`src/rtl/nvme_perst_pkg.sv`:
```
// Shared types for the PERST# sequencer: FSM states, status codes and the
// state-to-output decode used by the controller's registered outputs.
package nvme_perst_pkg;

    typedef enum logic [2:0] {
        IDLE      = 3'd0,
        ASSERT    = 3'd1,
        SETTLE    = 3'd2,
        WAIT_LINK = 3'd3,
        HOLD      = 3'd4,
        ERROR     = 3'd5
    } state_e;

    typedef enum logic [1:0] {
        ST_NONE      = 2'd0,
        ST_OK        = 2'd1,
        ST_TIMEOUT   = 2'd2,
        ST_LINK_LOST = 2'd3
    } status_e;

    function automatic logic perst_level(input state_e s);
        return (s == ASSERT) || (s == HOLD);
    endfunction

    function automatic logic busy_level(input state_e s);
        return !((s == IDLE) || (s == ERROR));
    endfunction

endpackage

```
`src/rtl/nvme_perst_timer.sv`:
```
// 32-bit loadable down-counter shared by the timed sequencer states.
// Expire is high while the count sits at zero; the count stops there.
module nvme_perst_timer #(
    parameter logic [31:0] RESET_VALUE = 32'd0
) (
    input  logic        clk,
    input  logic        srst_i,
    input  logic        load_i,
    input  logic [31:0] value_i,
    output logic        expire_o
);

    logic [31:0] count_q;

    always_ff @(posedge clk) begin
        if (srst_i) begin
            count_q <= RESET_VALUE;
        end else if (load_i) begin
            count_q <= value_i;
        end else if (count_q != 32'd0) begin
            count_q <= count_q - 32'd1;
        end
    end

    assign expire_o = (count_q == 32'd0);

endmodule

```
`src/rtl/nvme_perst_ctl.sv`:
```
// PCIe PERST# sequencer: timed PERST pulse, settle window, link wait with
// retries, hold override, sticky status and a saturating PERST edge counter.
module nvme_perst_ctl
    import nvme_perst_pkg::*;
#(
    parameter int unsigned T_ASSERT     = 32'd25000000,
    parameter int unsigned T_SETTLE     = 32'd250000,
    parameter int unsigned T_LINK       = 32'd125000000,
    parameter int unsigned MAX_RETRY    = 32'd3,
    parameter bit          AUTO_RECOVER = 1'b0
) (
    input  logic        clk,
    input  logic        reset,
    input  logic        req_reset,
    input  logic        req_hold,
    input  logic        req_clear,
    input  logic        pcie_xx_link_up,
    input  logic        pcie_xx_init_done,
    output logic        pcie_perst,
    output logic        busy,
    output logic        done,
    output logic [1:0]  status,
    output logic [3:0]  retry_count,
    output logic [31:0] perst_count
);

    // The timer holds (duration - 1) on entry so each state lasts exactly its duration.
    localparam logic [31:0] LD_ASSERT = 32'(T_ASSERT - 32'd1);
    localparam logic [31:0] LD_SETTLE = 32'(T_SETTLE - 32'd1);
    localparam logic [31:0] LD_LINK   = 32'(T_LINK - 32'd1);

    state_e      state_q, state_d;
    status_e     status_q, status_d;
    logic [3:0]  retry_q, retry_d;
    logic        perst_q, perst_d;
    logic        busy_q, busy_d;
    logic        done_q, done_d;
    logic [31:0] perst_cnt_q;
    logic        link_q;
    logic        link_fall;
    logic        tmr_load;
    logic [31:0] tmr_value;
    logic        tmr_expire;

    nvme_perst_timer #(
        .RESET_VALUE(LD_ASSERT)
    ) u_timer (
        .clk     (clk),
        .srst_i  (reset),
        .load_i  (tmr_load),
        .value_i (tmr_value),
        .expire_o(tmr_expire)
    );

    assign link_fall = link_q && !pcie_xx_link_up;

    always_comb begin
        state_d   = state_q;
        status_d  = status_q;
        retry_d   = retry_q;
        done_d    = 1'b0;
        tmr_load  = 1'b0;
        tmr_value = 32'd0;
        if (req_hold) begin
            state_d = HOLD;
            retry_d = 4'd0;
        end else begin
            if (req_clear && (status_q == ST_LINK_LOST) && (state_q != ERROR)) begin
                status_d = ST_NONE;
            end
            case (state_q)
                IDLE: begin
                    if ((status_q == ST_OK) && link_fall) begin
                        status_d = ST_LINK_LOST;
                    end
                    if (req_reset || (AUTO_RECOVER && (status_q == ST_OK) && link_fall)) begin
                        state_d   = ASSERT;
                        retry_d   = 4'd0;
                        tmr_load  = 1'b1;
                        tmr_value = LD_ASSERT;
                    end
                end
                ASSERT: begin
                    if (tmr_expire) begin
                        state_d   = SETTLE;
                        tmr_load  = 1'b1;
                        tmr_value = LD_SETTLE;
                    end
                end
                SETTLE: begin
                    if (tmr_expire) begin
                        state_d   = WAIT_LINK;
                        tmr_load  = 1'b1;
                        tmr_value = LD_LINK;
                    end
                end
                WAIT_LINK: begin
                    // Success is tested first so it wins over a coincident expiry.
                    if (pcie_xx_link_up && pcie_xx_init_done) begin
                        state_d  = IDLE;
                        status_d = ST_OK;
                        done_d   = 1'b1;
                    end else if (tmr_expire) begin
                        if ({28'd0, retry_q} < MAX_RETRY) begin
                            state_d   = ASSERT;
                            retry_d   = retry_q + 4'd1;
                            tmr_load  = 1'b1;
                            tmr_value = LD_ASSERT;
                        end else begin
                            state_d  = ERROR;
                            status_d = ST_TIMEOUT;
                            done_d   = 1'b1;
                        end
                    end
                end
                HOLD: begin
                    state_d   = SETTLE;
                    tmr_load  = 1'b1;
                    tmr_value = LD_SETTLE;
                end
                ERROR: begin
                    if (req_clear) begin
                        state_d  = IDLE;
                        status_d = ST_NONE;
                        retry_d  = 4'd0;
                    end
                end
                default: begin
                    state_d = IDLE;
                end
            endcase
        end
        perst_d = perst_level(state_d);
        busy_d  = busy_level(state_d);
    end

    always_ff @(posedge clk) begin
        if (reset) begin
            state_q     <= ASSERT;
            status_q    <= ST_NONE;
            retry_q     <= 4'd0;
            perst_q     <= 1'b1;
            busy_q      <= 1'b1;
            done_q      <= 1'b0;
            perst_cnt_q <= 32'd1;
            link_q      <= 1'b0;
        end else begin
            state_q  <= state_d;
            status_q <= status_d;
            retry_q  <= retry_d;
            perst_q  <= perst_d;
            busy_q   <= busy_d;
            done_q   <= done_d;
            link_q   <= pcie_xx_link_up;
            if (perst_d && !perst_q && (perst_cnt_q != 32'hFFFF_FFFF)) begin
                perst_cnt_q <= perst_cnt_q + 32'd1;
            end
        end
    end

    assign pcie_perst  = perst_q;
    assign busy        = busy_q;
    assign done        = done_q;
    assign status      = status_q;
    assign retry_count = retry_q;
    assign perst_count = perst_cnt_q;

endmodule

```
`config.mk`:
```
export PLATFORM = asap7
export DESIGN_NAME = nvme_perst_ctl
export DESIGN_NICKNAME = d
export VERILOG_FILES = /design/src/rtl/nvme_perst_pkg.sv /design/src/rtl/nvme_perst_timer.sv /design/src/rtl/nvme_perst_ctl.sv
export SDC_FILE = /design/constraint.sdc
export NUM_CORES = 1
export LEC_CHECK = 0
export ABC_AREA = 0
export ABC_CLOCK_PERIOD_IN_PS = 839
export BUFFER_PORTS_ARGS = -buffer_cell BUFx4_ASAP7_75t_R
export CAP_MARGIN = 20
export CELL_PAD_IN_SITES_DETAIL_PLACEMENT = 1
export CELL_PAD_IN_SITES_GLOBAL_PLACEMENT = 1
export CORE_MARGIN = 2
export CORE_UTILIZATION = 45
export CORNER = WC
export DETAILED_ROUTE_END_ITERATION = 16
export PLACE_DENSITY_LB_ADDON = 0.1
export RECOVER_POWER = 50
export SETUP_SLACK_MARGIN = 5.0
export SLEW_MARGIN = 20
export SYNTH_ARGS = -nofsm -noshare
export SYNTH_HDL_FRONTEND = slang
export SYNTH_SLANG_ARGS = --single-unit
```
`constraint.sdc`:
```
# times in ps, capacitances in fF
create_clock -name clk -period 839 [get_ports clk]
set_input_delay 125.85 -clock clk [delete_from_list [all_inputs] [get_ports clk]]
set_output_delay 125.85 -clock clk [all_outputs]
set_load 1 [all_outputs]
```
==> results.yml, run 1 <==
cells_and_area:
  final_nets: 550
  drive_gt1_share_pct: 29.56
  fin_util_pct: 51.75
  antennaDiodeCount: 0
  syn2layout_area_growth_pct: 11.54
floorplan:
  rows: 43
  die_y_um: 15.90
  die_x_um: 15.90
  start_util_pct: 46.39
  fp.dieArea_um2: 252.7
  core_um2: 137.3
  io_pins: 48
clocking:
  tritoncts: "done"
  cts_resized: 0
  clk_latency_ps: 94
  cts_setup_buffers: 0
  root_buffer: "BUFx4"
  cts_hold_buf: 0
  clkTransAtPathRegs_ps: 37
  h-tree-depth: 3
  cts_buffers: 9
  cts.sinks: 77
  cts_max_path_buffers: 2
timing:
  max_freq_mhz: 1382
  setup_viol: 0
  fin_crit_ps: 723.5
  finalCritPeriodShare_pct: 86.24
  drv_slew: 36
  hold_viol: 0
  grt_setup_unrepaired: "no"
  fin_skew_ps: 7.494
  slew-limit-headroom_pct: -30.52
  tns_ps: 0
  tightest_slew_ps: 417.7
routing:
  postRouteAntennaNets: 0
  drc_errors: 0
  wl_um: 1352
  drt-initial-drc-count: 82
  via_per_inst: 7.303
  dr_total_vias: 4630
  post_drt_wl_per_cell_um: 2.132
  drt_first_pass_iters: 2
yosys:
  synth_top_cell_by_area: "DFFHQNx1"
  yosys.area.top_type_share_pct: 35.25
  synth_cell_types: 36
  synthTopCellsByArea: "DFFHQNx1 (35%), AO21x1 (6.7%), AND3x1 (6.2%)"
  synth.net_count: 518
  synth_cells: 511
  synth-seq-cells: 77
  syn_avg_cell_area_um2: 0.1247
  synth_warnings: 1
  synth_area_um2: 63.70
  async_flop_share_pct: 0
  ys_seq_area_share_pct: 35.25
  synthFlopType: "DFFHQNx1"
hold_path:
  hold_start: "req_hold"
  whs_endpoint: "state_q[0]"
  hold_class: "in -> reg"
  min_path_cells: 2
global_route:
  grt_pass1_wl_um: 2183
  grt_pass1_vias: 4503
  grt_util_all_layers_pct: 6.546
  grt_remaining_overflow: 0
  grt_max_degree: 42
critical_path:
  r2r_start: "u_timer.count_q[1]"
  cp_top_family: "simple AND/OR/NAND/NOR gates"
  crit_path_max_fanout: 41
  crit_slowest_cell: "AND3x1"
  rr_endpoint: "perst_count[7]"
  reg2regPathDepth: 8
  crit_path_end_kind: "flip-flop"
  cpMostUsedCell: "AND3x1"
  cp_num_buf_inv: 1
  cp.required_ps: 913
  crit_path_start_kind: "flip-flop"
  path_class: "reg -> reg"
  ff2ff_setup_slack_ps: 115
  crit_arrival_ps: 798
  worstPathCellList: "AND3x1, AND3x1, AND4x1, AO211x2, AND3x1, BUFx3, AND4x1, AO21x1"
  slowest_delay_ps: 117
place:
  dp_hpwl_um: 1005
  port_buffers: 47
  gp_congestion: 0.5392
pwr:
  peakVddDrop_v: 0.001099
  p_leak_nw: 978.6
  power.density_nw_per_um2: 2474
outcome:
  violations: "slew limit"
  status: "finished, violations left"
run:
  cap_viol_max_count: 0
-- state kept, by name, indices dropped and copies added, names as in the netlist --
signal and flops:
busy 1, done 1, link_q 1, pcie_perst 1, perst_count 32, retry_count 4
state_q 3, status 2, u_timer.count_q 32
-- metal layers --
metal / wire length [um] / up-vias / global-route usage, %
M2: 563 / 2548 / 14.61
M1: - / 1859 / -
M4: 79 / 34 / 1.406
M5: 31 / 0 / 1.829
M7: 0 / - / 0
M6: 0 / 0 / 0
M3: 678 / 189 / 13.72
-- report_power, final --
| group | total, mW | leakage [nW] | internal, mW | switching (mW) |
|---|---|---|---|---|
| registers | 0.0899 | 211 | 0.0874 | 0.00223 |
| logic | 0.0191 | 728 | 0.00764 | 0.0108 |
| clock network | 0.0668 | 39.0 | 0.0353 | 0.0314 |
-- stage by stage --
stage	power [mW]	hold slack [ps]	cell area [um^2]	setup slack, ps	cells
final	0.1758	68.42	71.05	115.5	634
after global routing	0.1807	61.56	71.05	93.19	634
after CTS	0.1766	66.20	70.84	126.5	632
after detailed placement	0.1123	78.60	68.72	132.2	616
after global placement	0.1120	75.57	68.72	144.8	616
after floorplan	0.1092	73.43	63.70	234.9	511
-- area by class of cell --
| type | count | area, um^2 |
|---|---|---|
| Fill cell | 988 | 66.25 |
| Timing Repair Buffer | 51 | 5.176 |
| Clock inverter | 3 | 0.2479 |
| Tap cell | 86 | 2.508 |
| Clock buffer | 13 | 1.881 |
| Inverter | 58 | 2.537 |
| Sequential cell | 77 | 22.45 |
| Multi-Input combinational cell | 346 | 36.25 |
-- worst max path at each step --
stage	from	end	slack, ps	cells past startpoint
2_1_floorplan	perst_count[1]	perst_count[12]	235	9
5_1_grt	u_timer.count_q[1]	perst_count[7]	93	8
3_3_place_gp	u_timer.count_q[1]	perst_count[7]	145	8
6_report	u_timer.count_q[1]	perst_count[7]	115	8
3_5_place_dp	u_timer.count_q[1]	perst_count[7]	132	8
4_1_cts	u_timer.count_q[1]	perst_count[7]	127	8
-- placed cells by master, fill, tap and decap left out, drive strengths merged, types with 15 or more instances in the layout --
cell type	netlist	layout
NOR2	17	17
NAND2	33	33
BUF	30	64
DFFHQN	77	77
OR3	17	17
INV	58	61
AOI21	15	15
AO21	49	49
XNOR2	18	18
AND4	27	27
AND3	46	46
AND2	26	26
-- Yosys cell counts (7+ instances only) --
cell and number:
OR4x1 10, INVx1 58, OR3x1 16, OR2x2 9, AND4x1 25, XOR2x2 7, AOI21x1 15, AND3x1 45
NAND2x1 33, OA211x2 9, NOR2x1 17, DFFHQNx1 77, BUFx2 23, OA21x2 9, XNOR2x2 18, AND2x2 26
AO21x1 49, AND5x1 14
-- logic make-up after synthesis --
logic type                Yosys count  synth area share, %
AOI/OAI and AO/OA                 101                17.12
and+or+nand+nor                   220                33.49
xor gates and xnor gates           25                6.294
DFF                                77                35.25
buffers and inverters              88                7.851
Note: power is estimated with default switching activity, not from simulation.
==> inputs of run 2 (changes only) <==
--- a/config.mk
+++ b/config.mk
@@ -6,7 +6,7 @@
 export NUM_CORES = 1
 export LEC_CHECK = 0
 export ABC_AREA = 0
-export ABC_CLOCK_PERIOD_IN_PS = 839
+export ABC_CLOCK_PERIOD_IN_PS = 740
 export BUFFER_PORTS_ARGS = -buffer_cell BUFx4_ASAP7_75t_R
 export CAP_MARGIN = 20
 export CELL_PAD_IN_SITES_DETAIL_PLACEMENT = 1
==> constraint.sdc (replaced) <==
# times in ps, capacitances in fF
create_clock -name clk -period 740 [get_ports clk]
set_input_delay 111 -clock clk [delete_from_list [all_inputs] [get_ports clk]]
set_output_delay 111 -clock clk [all_outputs]
set_load 1 [all_outputs]
==> results.yml, run 2 (synthesized netlist as in run 1, its figures left out) <==
outcome:
  status: "finished, violations left"
  violations: "slew limit"
cells_and_area:
  fin_util_pct: 51.65
  drive_gt1_share_pct: 29.69
  final_cell_area_um2: 70.92
  multi_input_area_um2: 36.25
  seq_area_um2: 22.45
  syn2layout_area_growth_pct: 11.33
  antennaDiodeCount: 0
  final_cell_mix: "DFFHQNx1 (77), INVx1 (58), BUFx4 (56)"
  final_nets: 552
  final_common_cell: "DFFHQNx1"
  fillers: 969
timing:
  finalCritPeriodShare_pct: 87.03
  slew-limit-headroom_pct: -27.28
  tns_ps: 0
  drv_slew: 36
  fin_hold_ws_ps: 50.28
  grt_setup_unrepaired: "no"
  hold_viol: 0
  fin_crit_ps: 644.0
  setup_viol: 0
  tightest_slew_ps: 407.3
  fin_skew_ps: 6.524
  max_freq_mhz: 1553
pwr:
  power.density_nw_per_um2: 2728
  p_int_mw: 0.1437
  peakVddDrop_v: 0.001056
  pwr-share-seq_pct: 52.6
  comb_power_share_pct: 11.1
  switching_power_mw: 0.04878
  p_clk_share_pct: 36.3
  power_mw: 0.1935
  switching_share_pct: 25.21
  p_leak_nw: 976.0
critical_path:
  crit_slowest_cell: "DFFHQNx1"
  path_class: "reg -> reg"
  slowest_delay_ps: 108
  cp.required_ps: 812
  cp_top_family: "simple AND/OR/NAND/NOR gates"
  ff2ff_setup_slack_ps: 96
  crit_path_start_kind: "flip-flop"
  cp_num_buf_inv: 0
  crit_path_end_kind: "flip-flop"
  crit_arrival_ps: 716
  crit_path_max_fanout: 16
  worstPathCellList: "OR5x2, OR4x2, OR4x1, OR3x2, AND4x2, NAND3x1, AND3x2"
floorplan:
  start_util_pct: 46.39
  io_pins: 48
  die_y_um: 15.90
  core_um2: 137.3
  rows: 43
  fp.dieArea_um2: 252.7
  die_x_um: 15.90
clocking:
  cts.sinks: 77
  cts_max_path_buffers: 2
  clkTransAtPathRegs_ps: 39
  cts_resized: 0
  clk_latency_ps: 95
  cts_hold_buf: 0
  cts_setup_buffers: 0
  cts_buffers: 9
  root_buffer: "BUFx4"
  tritoncts: "done"
  h-tree-depth: 3
place:
  dp_hpwl_um: 1012
  place_area_um2: 69.04
  gp_congestion: 0.5390
  port_buffers: 47
routing:
  drc_errors: 0
  wl_m3_um: 711
  drt_first_pass_iters: 4
  dr_total_vias: 4641
  postRouteAntennaNets: 0
  drt-initial-drc-count: 103
  wirelength_m2_um: 552
  via_per_inst: 7.309
  post_drt_wl_per_cell_um: 2.153
  wl_um: 1367
  routed-wl-m4_um: 70
global_route:
  grt_max_degree: 42
  grt_remaining_overflow: 0
  grt_pass1_wl_um: 2188
  grt_pass1_vias: 4523
  grt_util_all_layers_pct: 6.696
hold_path:
  hold_class: "in -> reg"
run:
  cap_viol_max_count: 0
==> run 2: final cells by class <==
class                   count  area share, %
repair buffers             53          7.442
multi-input cells         346          51.11
clock inverters             2         0.2056
clock buffers              13          2.467
inverters                  58          3.577
flip-flops and latches     77          31.66
well taps                  86          3.536
==> run 2: metal layers <==
layer	GRT usage (%)	part of all wire [%]
M2	13.80	40
M3	14.69	52
M4	1.643	5.1
M5	2.074	2.4
M6	0	0
M7	0	0
==> run 2: power groups by stage <==
stage / clock network, mW / logic, mW / registers (mW)
floorplan: 0 / 0.0186 / 0.105
global route: 0.0743 / 0.0226 / 0.102
finish: 0.0702 / 0.0215 / 0.102
detailed placement: 0 / 0.0216 / 0.106
CTS: 0.0710 / 0.0217 / 0.102
global placement: 0 / 0.0213 / 0.106
==> run 2: worst register-to-register path: cells and delay by family (launching register included) <==
family | cells | stage delay [ps]
flops | 1 | 108
simple gates | 7 | 514
==> run 2: per-stage QoR <==
stage | std cells | setup slack (ps)
global route | 635 | 81.53
CTS | 635 | 100.1
detailed placement | 620 | 107.1
global placement | 620 | 113.4
floorplan | 511 | 135.9
finish | 635 | 96.00
==> run 2: path summary, 6_finish.rpt <==
kind / start / end / cells past startpoint
hold / removal: req_hold / state_q[0] / 2
setup / recovery: perst_count[1] / perst_count[12] / 7
hold reg to reg: u_timer.count_q[31] / u_timer.count_q[31] / 1
setup reg to reg: perst_count[1] / perst_count[12] / 7
